### config.mk
export PLATFORM = asap7
export DESIGN_NAME = if_id_queue
export DESIGN_NICKNAME = d
export VERILOG_FILES = /design/src/rtl/mips_pkg.sv /design/src/rtl/if_id_ptr_ctrl.sv /design/src/rtl/if_id_queue.sv
export SDC_FILE = /design/constraint.sdc
export NUM_CORES = 1
export LEC_CHECK = 0
export BUFFER_PORTS_ARGS = -buffer_cell BUFx2_ASAP7_75t_R
export CORE_UTILIZATION = 45
export CORNER = BC
export DETAILED_ROUTE_END_ITERATION = 7
export GPL_TIMING_DRIVEN = 1
export PLACE_DENSITY = 0.68
export SLEW_MARGIN = 20
export SYNTH_ARGS = -nofsm -noshare
export SYNTH_HDL_FRONTEND = slang
export SYNTH_HIERARCHICAL = 1
export SYNTH_MINIMUM_KEEP_SIZE = 0
export SYNTH_SLANG_ARGS = --single-unit
### constraint.sdc
# times in ps, capacitances in fF
create_clock -name clk -period 246 [get_ports clk]
set_input_delay 24.6 -clock clk [delete_from_list [all_inputs] [get_ports clk]]
set_output_delay 24.6 -clock clk [all_outputs]
set_load 0.5 [all_outputs]
### src/rtl/mips_pkg.sv
// Shared fetch/decode definitions: datapath width, bubble word and the
// instruction/nextpc pair carried from fetch into decode.
package mips_pkg;

   localparam int          DATA_W   = 32;
   localparam logic [31:0] NOP_WORD = 32'h0000_0000;

   typedef struct packed {
      logic [DATA_W-1:0] instr;
      logic [DATA_W-1:0] nextpc;
   } if_id_entry_t;

endpackage

### src/rtl/if_id_ptr_ctrl.sv
// Read/write pointers, occupancy count and full/empty decode for the
// fetch-to-decode queue; a flush rewinds everything to zero.
module if_id_ptr_ctrl #(
   parameter int DEPTH = 2
) (
   input  logic                     clk,
   input  logic                     rst,
   input  logic                     hit,
   input  logic                     pc_src,
   input  logic                     id_stall,
   output logic [$clog2(DEPTH)-1:0] rd_ptr,
   output logic [$clog2(DEPTH)-1:0] wr_ptr,
   output logic [$clog2(DEPTH):0]   count,
   output logic                     empty,
   output logic                     full,
   output logic                     enq
);

   localparam int PTR_W = $clog2(DEPTH);

   logic deq;

   assign empty = (count == '0);
   assign full  = (count == (PTR_W+1)'(DEPTH));
   assign enq   = hit & ~full & ~pc_src;
   assign deq   = ~empty & ~id_stall & ~pc_src;

   // Pointers wrap naturally because DEPTH is a power of two.
   always_ff @(posedge clk or posedge rst) begin
      if (rst) begin
         rd_ptr <= '0;
         wr_ptr <= '0;
         count  <= '0;
      end else if (pc_src) begin
         rd_ptr <= '0;
         wr_ptr <= '0;
         count  <= '0;
      end else begin
         if (enq) wr_ptr <= wr_ptr + 1'b1;
         if (deq) rd_ptr <= rd_ptr + 1'b1;
         if (enq && !deq)
            count <= count + 1'b1;
         else if (deq && !enq)
            count <= count - 1'b1;
      end
   end

endmodule

### src/rtl/if_id_queue.sv
// Fetch-to-decode decoupling queue with back-pressure and branch flush.
// Optional perf counters (bubble_cnt, flush_cnt) when IF_ID_PERF_EN is defined.
module if_id_queue #(
   parameter int                DEPTH    = 2,
   parameter int                DATA_W   = mips_pkg::DATA_W,
   parameter logic [DATA_W-1:0] NOP_WORD = mips_pkg::NOP_WORD
) (
   input  logic              clk,
   input  logic              rst,
   input  logic [DATA_W-1:0] instruction,
   input  logic [DATA_W-1:0] nextpc,
   input  logic              hit,
   input  logic              pc_src,
   input  logic              id_stall,
   output logic [DATA_W-1:0] id_instruction,
   output logic [DATA_W-1:0] id_nextpc,
   output logic              id_valid,
   output logic              fetch_stall
`ifdef IF_ID_PERF_EN
   ,
   output logic [31:0]       bubble_cnt,
   output logic [31:0]       flush_cnt
`endif
);

   import mips_pkg::*;

   localparam int PTR_W = $clog2(DEPTH);

   logic [PTR_W-1:0] rd_ptr;
   logic [PTR_W-1:0] wr_ptr;
   logic [PTR_W:0]   count;
   logic             empty;
   logic             full;
   logic             enq;

   if_id_entry_t     mem [DEPTH];
   if_id_entry_t     head;

   if_id_ptr_ctrl #(.DEPTH(DEPTH)) u_ptr (
      .clk      (clk),
      .rst      (rst),
      .hit      (hit),
      .pc_src   (pc_src),
      .id_stall (id_stall),
      .rd_ptr   (rd_ptr),
      .wr_ptr   (wr_ptr),
      .count    (count),
      .empty    (empty),
      .full     (full),
      .enq      (enq)
   );

   // Storage needs no reset: entries are only visible while count covers them.
   always_ff @(posedge clk) begin
      if (enq) begin
         mem[wr_ptr] <= '{instr: instruction, nextpc: nextpc};
      end
   end

   assign head           = mem[rd_ptr];
   assign id_valid       = ~empty;
   assign fetch_stall    = full;
   assign id_instruction = id_valid ? head.instr  : NOP_WORD;
   assign id_nextpc      = id_valid ? head.nextpc : '0;

`ifdef IF_ID_PERF_EN
   always_ff @(posedge clk or posedge rst) begin
      if (rst) begin
         bubble_cnt <= '0;
         flush_cnt  <= '0;
      end else begin
         if (!id_valid && bubble_cnt != '1)
            bubble_cnt <= bubble_cnt + 1'b1;
         if (pc_src && flush_cnt != '1)
            flush_cnt <= flush_cnt + 1'b1;
      end
   end
`endif

endmodule

After elaboration in Yosys (flattened, before gate mapping)
Memory sizes are Yosys's and may differ from the RTL's.
Cells that the tools add are included.
{ "classes": {"reduce_logical": 8, "n_div": 0, "n_mux": 11, "n_mul": 0, "n_lt_le_gt_ge": 0, "shift": 0, "n_eq_ne": 1, "add_sub_neg": 4, "n_bitwise": 8} }
{ "op_table": {"columns": ["cell", "count"], "rows": [
  ["two-way mux 32 bit", 2],
  ["two-way mux 1 bit", 6],
  ["two-way mux 2 bit", 3],
  ["AND 1 bit", 4],
  ["NOT 1 bit", 4],
  ["nonzero test 2 bit", 2],
  ["nonzero test 3 bit", 1],
  ["adder 1 bit, second input constant", 2],
  ["adder 2 x 1 -> 2 bit, second input constant", 1],
  ["equality test 2 bit, second input constant", 1],
  ["logical AND 1 bit", 2],
  ["logical NOT 1 bit", 2],
  ["logical NOT 2 bit", 1],
  ["subtractor 2 x 1 -> 2 bit, second input constant", 1]
]} }
{ "totals": {"output_inout_bits": 66, "regBits": 4, "memories": 1, "latchBits": 0, "inputBits": 69, "ram_bits": 128, "romBits": 0, "word_cells": 36} }
{ "mem_list": {"columns": ["name", "depth", "word_bits", "rd", "rd_ports_with_merged_regs", "wr", "line", "source"], "rows": [
  ["mem", 2, 64, 1, 0, 1, "if_id_queue.sv:37", "if_id_entry_t mem [DEPTH];"]
]} }

Longest topological paths before layout
Gate-level depths: netlist (run 1).
{ "depth": {"depth_word": 9, "ltp_mapped": 8, "ltp_nobuf": 6} }

Hierarchy
The synthesis (run 1) kept the hierarchy.
{ "by_module_without_submodules": {"columns": ["mod", "cells_each", "instances", "seq_area_each_um2", "area_per_inst_um2"], "rows": [
  ["if_id_queue", 635, 1, 37.325, 83.062],
  ["if_id_ptr_ctrl", 32, 1, 1.516, 4.024]
]} }

Worst setup path before layout (run 1)
No wires, ideal clock.
{ "synth_path": {"path_kind": "register to register", "from": "reg u_ptr.count[0]", "to": "mem mem[0][10] (netlist name)", "slack_ps": 53.5, "arrival_ps": 177.5, "stages_incl_launch_ff": 8, "n_path_buf": 2, "setup_time_ps": 15.0, "t_required_ps": 231.0, "synth_period_minus_slack_ps": 192.5, "cell_sequence": "DFFASRHQNx1 > INVx4 > OA21x2 > AND2x2 > BUFx3 > BUFx3 > AND3x1 > AO21x2"} }
{ "synth_between": {"elab_chain_len": 6} }
{ "synth_lines": {"columns": ["item", "line", "source"], "rows": [
  ["from (decl)", "if_id_ptr_ctrl.sv:13", "output logic [$clog2(DEPTH):0] count,"],
  ["from (signal assigned)", "if_id_ptr_ctrl.sv:42", "count <= count + 1'b1;"],
  ["from (signal assigned)", "if_id_ptr_ctrl.sv:44", "count <= count - 1'b1;"],
  ["equality test 2 bit", "if_id_ptr_ctrl.sv:24", "assign full = (count == (PTR_W+1)'(DEPTH));"],
  ["NOT 1 bit", "if_id_ptr_ctrl.sv:25", "assign enq = hit & ~full & ~pc_src;"],
  ["AND 1 bit (2 in series)", "if_id_ptr_ctrl.sv:25", null],
  ["net enq", "if_id_queue.sv:35", "logic enq;"],
  ["two-way mux 1 bit", "if_id_queue.sv:56", "if (enq) begin"],
  ["two-way mux 1 bit (implied by the code)", "if_id_queue.sv:57", "mem[wr_ptr] <= '{instr: instruction, nextpc: nextpc};"],
  ["to (decl)", "if_id_queue.sv:37", null]
]} }
The timed path passes the listed nets, and every way through them passes these cells.

Worst setup path after layout (run 1)
{ "layout_path": {"from": "reg u_ptr.count[1]", "to": "out id_nextpc[2]"} }
{ "layout_between": {"elab_chain_len": 2} }
{ "layout_lines": {"columns": ["item", "line", "source"], "rows": [
  ["logical NOT 2 bit", "if_id_ptr_ctrl.sv:23", "assign empty = (count == '0);"],
  ["net empty", "if_id_queue.sv:33", "logic empty;"],
  ["two-way mux 32 bit", "if_id_queue.sv:65", "assign id_nextpc = id_valid ? head.nextpc : '0;"],
  ["to (decl)", "if_id_queue.sv:16", "output logic [DATA_W-1:0] id_nextpc,"]
]} }
The timed path passes the listed nets, and every way through them passes these cells.

==> results of run 1 <==
[area by class of cell]
| type | instances | area (µm²) |
|---|---|---|
| clock buffers | 23 | 4.86 |
| repair inverters | 1 | 0.0583 |
| clock inverters | 8 | 0.714 |
| well taps | 102 | 2.97 |
| repair buffers | 307 | 23.5 |
| inverters | 74 | 3.37 |
| fillers | 970 | 77.7 |
| flip-flops and latches | 132 | 38.8 |
| multi-input cells | 405 | 38.9 |
| tie cells | 4 | 0.175 |
[cell families (layout without fill, tap and decap cells)]
logic type / count (synthesis) / in the layout
and+or+nand+nor: 203 / 203
AOI/OAI and AO/OA: 200 / 200
DFF: 132 / 132
buffers and inverters: 129 / 413
xor gates and xnor gates: 2 / 2
other: 1 / 4
[path summary, 6_finish.rpt]
path	slack, ps	depth (start not counted)	start	end
min in group asynchronous	10	6	rst	u_ptr/count[0]
max reg2reg	19	8	u_ptr/count[1]	mem[1][61]
max	1	5	u_ptr/count[1]	id_nextpc[2]
min reg2reg	45	2	mem[0][34]	mem[0][34]
min	2	4	instruction[2]	mem[0][34]
max in group asynchronous	218	6	rst	u_ptr/rd_ptr
[routing by layer]
layer	track usage	wire length [µm]
M2	0.214	724
M3	0.185	914
M4	0.0304	217
M5	0.0306	72
M6	0	0
M7	0	0
[cells in the mapped netlist, drive strengths merged]
cell type / n
AND2: 8
AO21: 130
AND3: 65
OA21: 5
DFFHQN: 128
BUF: 55
DFFASRHQN: 4
TIEHI: 1
NOR2: 65
OA211: 65
INV: 74
NAND2: 65
XNOR2: 2
[registers in the layout (all words and copies together), names as in the netlist]
name          count
mem             128
u_ptr/count       2
u_ptr/rd_ptr      1
u_ptr/wr_ptr      1
[per-stage QoR]
step                      std cells   util
after floorplan                 670      -
after global placement          869  0.503
after detailed placement        869  0.503
after CTS                      1042  0.587
after global routing           1056  0.593
final                          1056  0.593
[power by group through the flow]
stage	Sequential, W	Clock [W]	Combinational (W)
floorplan	0.00133	0	0.000572
global placement	0.00134	0	0.000674
detailed placement	0.00134	0	0.000684
CTS	0.00131	0.000936	0.000740
global route	0.00132	0.000962	0.000784
finish	0.00131	0.000927	0.000749
[critical path: stages, from the launching register on]
cell and delay (ps):
DFFASRHQNx1_ASAP7_75t_R 46, AND2x2_ASAP7_75t_R 18, INVx1_ASAP7_75t_R 11, BUFx6f_ASAP7_75t_R 21
OA211x2_ASAP7_75t_R 38, BUFx2_ASAP7_75t_R 14
[what timing repair did]
item | in CTS | in global routing
cloned | 1 | 0
gates resized for setup | 2 | 5
setup buffers | 3 | 5
endpoints found under the setup margin | 64 | 64
pin swaps | 0 | 1
hold endpoints to repair | 136 | 10
hold buffers | 138 | 9
==> summary.md, run 1 <==
The flow ran to the end, and the final reports show no timing, DRC or antenna violations. The floorplan step set the die height to 15.9 µm. The area share of xor/xnor cells in the synthesized design was 0.00385.

The design draws 0.00299 W. By area the synthesized netlist is led by DFFHQNx1_ASAP7_75t_R, OA211x2_ASAP7_75t_R, AO21x2_ASAP7_75t_R. The logs give 0 for the antenna diode count and 4090 MHz for the maximum clock frequency. The required time at the worst-slack endpoint was 221 ps. Hold is met by 2.31 ps.

The finished cells cover 113 µm². In this run the core area contains 51 standard-cell rows. The critical path capture point type is a primary output. Compared with the post-synthesis result, the final layout area differs by 30.2%.

For this run, design rule violations remaining after detail routing come to 0. For the share of power burned in registers, the log shows 0.439. The share of power burned in combinational logic came out at 0.250.

The library cell occupying the most area in the post-synthesis netlist is DFFHQNx1_ASAP7_75t_R. The pre-antenna-repair detailed-routing pass consisted of 4 iterations. Clock latency on the worst-skew pair, taken at its later pin, is 60 ps. Setup repair after global routing could not meet its margin everywhere. The core region is 191 µm².

The logs give 0 for the hold violation count in the final report and 8.83 mV for the maximum vdd drop. The first global-routing pass estimated 3080 µm of wire. For the routed wire length, the log shows 1930 µm.

The worst-case setup slack after placement came out at 34.7 ps. For the number of global-route vias before repair, the log shows 6,706. The run gives 220 ps as the signal arrival time at the worst endpoint.

The post-synthesis cell count is 667, and the total of flip-flops plus latches after synthesis is 132. The congestion estimate from routability-driven global placement came to 0.553. DRC violation total after the first TritonRoute iteration: 138. The die covers 253 µm². The compound-gate portion of the synthesized area was 0.236; the total negative slack was 0 ps. The critical path launch point type is a flip-flop. TritonCTS built the clock tree. The global-route total usage across every layer came out at 0.0942.

In this run, distinct cell masters in the synthesized netlist total 24. For the post-placement cell area, the log shows 96.2 µm². The fraction of power consumed by the clock network was 0.310; the final period utilization was 0.995. The synthesized-area fraction occupied by and/or/nand/nor cells was 0.207.

For the pin with the worst max-slew slack, the measured transition is 81.5 ps. In this run, CTS created clock tree buffers numbering 17. Die boundary width: 15.9 µm. The fraction of final layout cells with drive strength greater than 1 was 0.520. Setup violations remaining at the end of the flow were counted as 0.

The final antenna-violating net count is 0. The clock passes through at most 2 buffers. The power density of the placed cells is 26,400 nW/µm², and the worst clock skew is 2.98 ps. The switching power share of the total works out to 0.266. The cell area that synthesis handed to floorplanning was 87.1 µm². Worst relative slew slack: 0.745.

The path class of the tightest hold or removal check is primary input to flip-flop. The number of input and output port buffers inserted came out at 134. The mean post-synth cell area came out at 0.131 µm². The wire-length estimate of the detail-placed layout is 1200 µm. Top fanout value on the critical path: 36. Dividing the detail-routed via count by the number of cells gives 6.55. The fraction of the mapped netlist area in adder cells works out to 0. Top-area cell type share of the netlist area: 0.429.

By area, the combinational part of the netlist is dominated by compound AO/OA/AOI/OAI gates. Global routing finished with a remaining overflow of 0. Counting I/O delays and the setup requirement, the final critical path takes 245 ps. For the total number of clock tree sinks, the log shows 132. The initial core utilization came out at 0.456. In this run the static leakage power is 71.9 nW.

The logs give 0.446 for the sequential cell area fraction in the yosys report and 135 for the number of top-level design ports. The most common cell after layout, fill and taps aside is BUFx2_ASAP7_75t_R. The clock tree root buffer cell was BUFx4_ASAP7_75t_R. The tools report the worst path setup slack after routing as 1.20 ps. The run gives 0 as the number of max-slew violations in the final report. Max-cap violations in this run came to 0. The worst setup path is of the flip-flop to primary output kind.

Total vias in the final route: 6,913. The top cell types in the final layout, fill and taps aside, are BUFx2_ASAP7_75t_R, DFFHQNx1_ASAP7_75t_R, AO21x2_ASAP7_75t_R. The tools report the total number of yosys warnings as 33. The logs give 4 for the number of H-tree branching levels and 1,011 for the count of nets after finishing. The average wire per cell in the routed design is 1.83 µm, and the net switching power figure is 0.000796 W.

Entering global routing, the biggest net connects 65 pins. The clock-pin slew reported for the worst setup and hold paths after clock tree synthesis was 11 ps; the internal power of the cells was 0.00219 W.
No activity file was read; power rests on OpenSTA's default activity.
==> run 2, diff against run 1 <==
Settings changed: RECOVER_POWER from default to 100.
==> run 2 against run 1 <==
Compared with the run above:
- critical path depth stayed put
- count of clock-buffer cells in the layout did not move
- register-to-register slack about the same
- fmax is the same
- sequential cell count stayed put
- worst setup slack is the same
- non-clock buffer count is the same
- via count stayed put
- clock skew is the same
==> summary.md, run 2 (same netlist as run 1, synthesis figures left out) <==
The flow ran to the end, and the final reports show no timing, DRC or antenna violations. STA classifies the critical path startpoint as a flip-flop. The tree is rooted in a BUFx4_ASAP7_75t_R. The max-capacitance violation count came out at 0 (unchanged).

Setup repair after global routing could not meet its margin everywhere. The total of endpoints with negative setup slack in the final report is 0 (unchanged), and the clock network latency to the later pin of the worst-skew pair is 60 ps (about the same). The logs give 217 µm (unchanged) for the length of routed M4 wiring and 914 µm (unchanged) for the sum of M3 wire segment lengths after detailed routing.

The run gives 220 ps (about the same) as the signal arrival time at the worst endpoint. The core utilization of the finished layout is 0.593 (about the same), and the clock-pin slew reported for the worst setup and hold paths after clock tree synthesis is 11 ps (about the same). Signal routing reaches up to M5. The detailed placer's ending HPWL was 1200 µm (unchanged); the maximum vdd drop was 8.83 mV (unchanged). Top fanout value on the critical path: 36 (unchanged). The critical path capture point type is a primary output. In the layout the commonest cells are BUFx2_ASAP7_75t_R, DFFHQNx1_ASAP7_75t_R, AO21x2_ASAP7_75t_R. For the number of search-and-repair iterations in the first detailed-routing pass, the log shows 4 (unchanged). The post-route worst hold slack was 2.31 ps (unchanged). The final period utilization was 0.995 (unchanged); the count of nets after finishing was 1,011 (unchanged). The number of H-tree branching levels came out at 4 (unchanged).

The logs give 0 (unchanged) for the hold violation count in the final report and 0.553 (unchanged) for the placer congestion estimate. The run gives 0 (unchanged) as the post-route DRC violation count. The library cell used most frequently in the layout, excluding fill and tap cells, is BUFx2_ASAP7_75t_R. TritonCTS built the clock tree.

The final antenna-violating net count was 0 (unchanged); the area added between synthesis and finish was 30.2% (about the same). The number of max-slew violations in the final report is 0 (unchanged), and the global-route total usage across every layer is 0.0942 (unchanged). The run gives 4090 MHz (unchanged) as the maximum clock frequency.

The die outline height works out to 15.9 µm (unchanged). The number of top-level design ports came out at 135 (unchanged). The area of the die was 253 µm² (unchanged). The post-placement cell area was 96.2 µm² (unchanged). The flip-flop count of the largest register, all copies and words added works out to 128 (unchanged). The run gives 0.00299 W (about the same) as the total power after layout.

Average wire per cell in the routed design: 1.83 µm (unchanged). The min-delay analysis places its worst path in the category primary input to flip-flop. The die boundary width is 15.9 µm (unchanged), and the actual slew at the worst max-slew pin is 81.5 ps (unchanged). The run gives 724 µm (unchanged) as the M2 wire length. Post-route minimum period: 245 ps (unchanged).

The maximum number of buffers from clock root to sink is 2 (unchanged). The worst clock skew is 2.98 ps (unchanged). The fraction of final layout cells with drive strength greater than 1 works out to 0.519 (-0.00105). For the pin count of the biggest net entering global routing, the log shows 65 (unchanged). Type of the worst setup path: flip-flop to primary output.

The global-route wire length before repair was 3080 µm (unchanged); the power density of the placed cells was 26,400 nW/µm² (about the same). More flip-flops sit in one register than any other, and that register is mem. The design area was 113 µm² (about the same). The DRC violation total after the first TritonRoute iteration is 138 (unchanged). The tools report the total vias in the final route as 6,913 (unchanged). Total negative slack: 0 ps (unchanged). The number of input and output port buffers inserted was 134 (unchanged); the global-route congestion overflow total was 0 (unchanged).

In the final layout, the registers with the most flip-flops are mem x128, u_ptr/count x2. The clock buffer count from CTS is 17 (unchanged). For the required time at the worst-slack endpoint, the log shows 221 ps (about the same).

The total number of clock tree sinks is 132 (unchanged), and the area of the core is 191 µm² (unchanged). For the initial core utilization, the log shows 0.456 (unchanged). The average vias per placed instance came out at 6.55 (unchanged). The number of fill cells was 970 (unchanged); the leakage component of the power was 71.9 nW (about the same).

Site row count: 51 (unchanged). Worst relative slew slack: 0.745 (unchanged). For the routed wire length, the log shows 1930 µm (unchanged). Antenna diode count: 0 (unchanged). For the number of global-route vias before repair, the log shows 6,706 (unchanged).
-- run 2: changes by cell type in the layout (fill, tap and decap cells not counted) --
| cell | change |
|---|---|
| INVx1_ASAP7_75t_R | +1 |
| INVx2_ASAP7_75t_R | -1 |
-- run 2: metal layers --
layer | up-vias | track usage
M7 | - | 0
M6 | 0 | 0
M5 | 0 | 0.0306
M4 | 81 | 0.0304
M3 | 431 | 0.185
M2 | 3646 | 0.214
M1 | 2755 | -
-- run 2: path summary, 6_finish.rpt --
check / from / endpoint / slack (ps) / cells after the start
setup / recovery: u_ptr/count[1] / id_nextpc[2] / 1 / 5
hold / removal: instruction[2] / mem[0][34] / 2 / 4
setup reg to reg: u_ptr/count[1] / mem[1][61] / 19 / 8
hold reg to reg: mem[0][34] / mem[0][34] / 45 / 2
max in group asynchronous: rst / u_ptr/rd_ptr / 218 / 6
min in group asynchronous: rst / u_ptr/count[0] / 10 / 6
-- run 2: timing repair --
item	4_1_cts	5_1_grt
gates cloned	1	0
hold buffers	138	9
endpoints found under the hold margin	136	10
pin swaps	0	1
resized for setup	2	5
setup buffers	3	5
setup endpoints to repair	64	64
-- run 2: layout make-up --
| cell class | count | area (µm²) | area share |
|---|---|---|---|
| repair buffers | 307 | 23.5 | 0.207 |
| repair inverters | 1 | 0.0437 | 0.000386 |
| flip-flops and latches | 132 | 38.8 | 0.343 |
| inverters | 74 | 3.37 | 0.0297 |
| well taps | 102 | 2.97 | 0.0262 |
| multi-input cells | 405 | 38.9 | 0.343 |
| tie cells | 4 | 0.175 | 0.00154 |
| clock buffers | 23 | 4.86 | 0.0428 |
| clock inverters | 8 | 0.714 | 0.00630 |
-- run 2: where the power goes --
part	total, W	internal, W	switching, W
Combinational	0.000748	0.000445	0.000303
Sequential	0.00131	0.00117	0.000141
Clock	0.000927	0.000576	0.000351
Total	0.00299	0.00219	0.000796
-- run 2: critical path, cell delays in order, from the launching register on --
cell and delay [ps]:
DFFASRHQNx1_ASAP7_75t_R 46, AND2x2_ASAP7_75t_R 18, INVx1_ASAP7_75t_R 11, BUFx6f_ASAP7_75t_R 21, OA211x2_ASAP7_75t_R 38, BUFx2_ASAP7_75t_R 14
-- run 2: metrics by stage --
stage	instances	setup slack [ps]
3_5_place_dp	869	34.7
6_report	1056	1.20
3_3_place_gp	869	38.0
5_1_grt	1056	-3.47
2_1_floorplan	670	53.5
4_1_cts	1042	1.97
==> run 3, diff against run 2 <==
Settings changed: SYNTH_HIERARCHICAL 1 to default, SYNTH_MINIMUM_KEEP_SIZE 0 to default.
==> run 3 against run 2 <==
Compared with the run above:
- sequential power shrank 8%
- clock skew grew 1.2 ps
- count of clock-buffer cells in the layout grew 4
- fmax grew 0.17%
- worst setup slack gained 0.42 ps
- cell count grew 3.4%
- non-clock buffer count grew 38
- wire length grew 4.9%
- combinational power shrank 4.5%
- global-route usage grew 0.15 points
- worst hold slack is essentially flat
- die area grew 1.4%
- critical path type unchanged
- largest cell class unchanged
- largest power group unchanged
==> summary.md, run 3 <==
The count of nets after finishing is 1,047 (+3.6%), and the post-route minimum period is 244 ps (-0.419 ps). Required time at the worst-slack endpoint: 221 ps (about the same). The leakage component of the power is 68.6 nW (-4.6%). Worst clock skew: 4.17 ps (+1.20 ps). In the final layout, the registers with the most flip-flops are mem x128, u_ptr.count x2. The total negative slack is 0 ps (unchanged), and the sequential cell area is 38.8 µm² (unchanged). The average vias per placed instance was 6.72 (+2.6%); the detailed placer's ending HPWL was 1190 µm (-1.5%). The number of H-tree branching levels is 4 (unchanged). The total of endpoints with negative setup slack in the final report came out at 0 (unchanged). The library cell occupying the most area in the post-synthesis netlist is DFFHQNx1_ASAP7_75t_R.

The actual slew at the worst max-slew pin is 185 ps (+103 ps), and the top-area cell type share of the netlist area is 0.422 (-0.00692). The clock buffer count from CTS is 17 (unchanged). The share of flip-flops with an asynchronous set or reset was 0.0303 (unchanged). Top fanout value on the critical path: 68 (+89%). The number of global-route vias before repair is 7,166 (+6.9%), and the initial core utilization is 0.460 (+0.00390). The total number of clock tree sinks was 132 (unchanged). The pin count of the biggest net entering global routing was 69 (+6.2%).

The number of input and output port buffers inserted came out at 134 (unchanged). The tools report the routed wire length as 2020 µm (+4.9%). Among all stages on the critical path, the largest delay is contributed by DFFASRHQNx1_ASAP7_75t_R.

Flip-flop count of the largest register, all copies and words added: 128 (unchanged). The core utilization of the finished layout was 0.607 (+0.0135); the power density of the placed cells was 24,400 nW/µm² (-7.4%). The critical path launch point type was a flip-flop. The tools report the max-capacitance violation count as 0 (unchanged).

The fraction of final layout cells with drive strength greater than 1 was 0.507 (-0.0118); the post-route DRC violation count was 0 (unchanged). Ranked by total cell area, the synthesized netlist is headed by DFFHQNx1_ASAP7_75t_R, OA211x2_ASAP7_75t_R, AOI21x1_ASAP7_75t_R. The logs give 88.5 µm² (+1.6%) for the netlist area before placement and 0.423 (-0.322) for the worst relative slew slack. Compared with the post-synthesis result, the final layout area differs by 32.0%. The number of search-and-repair iterations in the first detailed-routing pass came out at 4 (unchanged). The most common cell in the synthesized netlist is DFFHQNx1_ASAP7_75t_R.

The tools report the global-route total usage across every layer as 0.0956 (+0.00146). The library cell used most frequently in the layout, excluding fill and tap cells, is BUFx2_ASAP7_75t_R. Maximum clock frequency: 4090 MHz (+0.17%). The logs give 96.6 µm² (+0.47%) for the post-placement cell area and 0.439 (-0.00720) for the sequential cell area fraction in the yosys report. Ranked by instance count, the synthesized netlist is headed by DFFHQNx1_ASAP7_75t_R, AO21x1_ASAP7_75t_R, INVx1_ASAP7_75t_R.

For the total vias in the final route, the log shows 7,337 (+6.1%). The number of fill cells was 1,017 (+4.8%). The die outline height is 16.0 µm (+0.71%), and the die boundary width is 16.0 µm (+0.71%).

The average wire per cell in the routed design came out at 1.85 µm (+1.4%). The global-route congestion overflow total came out at 0 (unchanged). The maximum vdd drop was 6.75 mV (-24%).

The final period utilization was 0.993 (-0.00170); the hold violation count in the final report was 0 (unchanged). For the area of the die, the log shows 257 µm² (+1.4%). Ranked by flip-flop count, first place goes to mem. Walking the worst path, the cells encountered are BUFx8 -> NAND2x1 -> OA211x2 -> BUFx2. In the layout the commonest cells are BUFx2_ASAP7_75t_R, DFFHQNx1_ASAP7_75t_R, AO21x1_ASAP7_75t_R. The DRC violation total after the first TritonRoute iteration was 172 (+25%); the number of max-slew violations in the final report was 0 (unchanged). Setup repair after global routing could not meet its margin everywhere.

The maximum number of buffers from clock root to sink is 2 (unchanged). The total of flip-flops plus latches after synthesis was 132 (unchanged). Broken down by cell family, the worst path's largest delay share belongs to buffers and inverters. For the antenna diode count, the log shows 0 (unchanged). The number of top-level design ports is 135 (unchanged).

CTS placed an instance of BUFx4_ASAP7_75t_R at the clock tree root. Buffer and inverter count on the worst path: 2 (-1). The mean post-synth cell area works out to 0.131 µm² (+0.59%).

Site row count: 51 (unchanged). The tools report the critical path capture point type as a primary output. The final antenna-violating net count was 0 (unchanged). Clock-pin slew reported for the worst setup and hold paths after clock tree synthesis: 11 ps (about the same). Global-route wire length before repair: 3260 µm (+5.9%).

The critical path in this run is classified as flip-flop to primary output. For the total number of yosys warnings, the log shows 1 (-97%). TritonCTS built the clock tree. For this run, the leading register cell type out of synthesis is DFFHQNx1_ASAP7_75t_R.

Worst hold path class: primary input to flip-flop. Post-synthesis cell count: 674 (+1.0%). Area of the core: 193 µm² (+0.78%). The flow ran to the end, and the final reports show no timing, DRC or antenna violations. The clock network latency to the later pin of the worst-skew pair is 62 ps (about the same). Number of distinct library cells after synthesis: 23 (-4.2%). The delay of the slowest cell on the worst path was 46 ps (about the same); the area taken by multi-input logic gates was 40.3 µm² (+3.8%). The tools report the design area as 117 µm² (+3.1%). The signal arrival time at the worst endpoint is 220 ps (about the same), and the placer congestion estimate is 0.560 (+1.2%).
## run 3: cell types whose count changed after synthesis, moves of 3 or more
cell                 delta
AND2x2_ASAP7_75t_R      -4
AO21x1_ASAP7_75t_R     +25
AO21x2_ASAP7_75t_R     -26
AOI21x1_ASAP7_75t_R    +64
BUFx12f_ASAP7_75t_R     -5
BUFx2_ASAP7_75t_R      +10
BUFx4f_ASAP7_75t_R      -8
BUFx6f_ASAP7_75t_R     +13
NAND2x1_ASAP7_75t_R     +3
NOR2x1_ASAP7_75t_R     -64
## run 3: cell families (layout without fill, tap and decap cells)
family,Yosys count,count (layout),share of synthesized area
compound gates,265,265,0.314
other cells,1,4,0.000494
flops,132,132,0.439
simple gates,141,141,0.141
buf+inv,135,448,0.106
## run 3: through the flow
stage	hold slack (ps)	total power (W)	instances	setup WS, ps
detailed placement	34.1	0.00183	862	50.8
finish	2.35	0.00285	1092	1.62
global placement	34.3	0.00182	862	53.0
global route	0.259	0.00293	1092	-1.54
floorplan	19.9	0.00172	677	74.0
CTS	0.0144	0.00284	1063	0.990
## run 3: power by group
group / leakage [nW] / internal [W] / switching, W / total [W]
clock network: 5.24 / 0.000604 / 0.000334 / 0.000938
logic: 42.9 / 0.000404 / 0.000310 / 0.000714
registers: 20.5 / 0.00110 / 0.000104 / 0.00120
total: 68.6 / 0.00210 / 0.000748 / 0.00285
## run 3: final cells by class
cell class / instances / area share
sequential: 132 / 0.332
inverter: 72 / 0.0272
tap: 102 / 0.0255
tie: 4 / 0.00150
clock inverter: 4 / 0.00275
multi-input combinational: 406 / 0.345
clock buffer: 27 / 0.0456
timing repair buffer: 345 / 0.220
## run 3: worst paths after layout
path	startpoint	endpoint	slack (ps)	cells after the start
max in group asynchronous	rst	u_ptr.rd_ptr	218	6
max reg2reg	u_ptr.count[0]	mem[0][59]	6	7
max	u_ptr.rd_ptr	id_nextpc[2]	2	4
min	instruction[15]	mem[0][47]	2	4
min in group asynchronous	rst	u_ptr.wr_ptr	10	6
min reg2reg	mem[1][2]	mem[1][2]	45	2
## run 3: worst min-delay path, delay by kind of cell
kind | cells | cell delay, ps
AOI/OAI and AO/OA | 1 | 14
buffers and inverters | 3 | 35
## run 3: what timing repair did
action                                 in CTS  in global routing
endpoints found under the hold margin     136                 30
hold buffers                              170                 27
pin swaps                                   0                  0
setup buffers                               0                  2
gates resized for setup                     2                  7
setup endpoints to repair                  41                 60
## run 3: layer usage
layer  wire length, µm  global-route usage  vias to the layer above
M3                1000               0.196                      408
M2                 744               0.202                     3928
M6                   0                   0                        0
M5                 107              0.0366                        0
M7                   0                   0                        -
M1                   -                   -                     2901
M4                 169              0.0308                      100
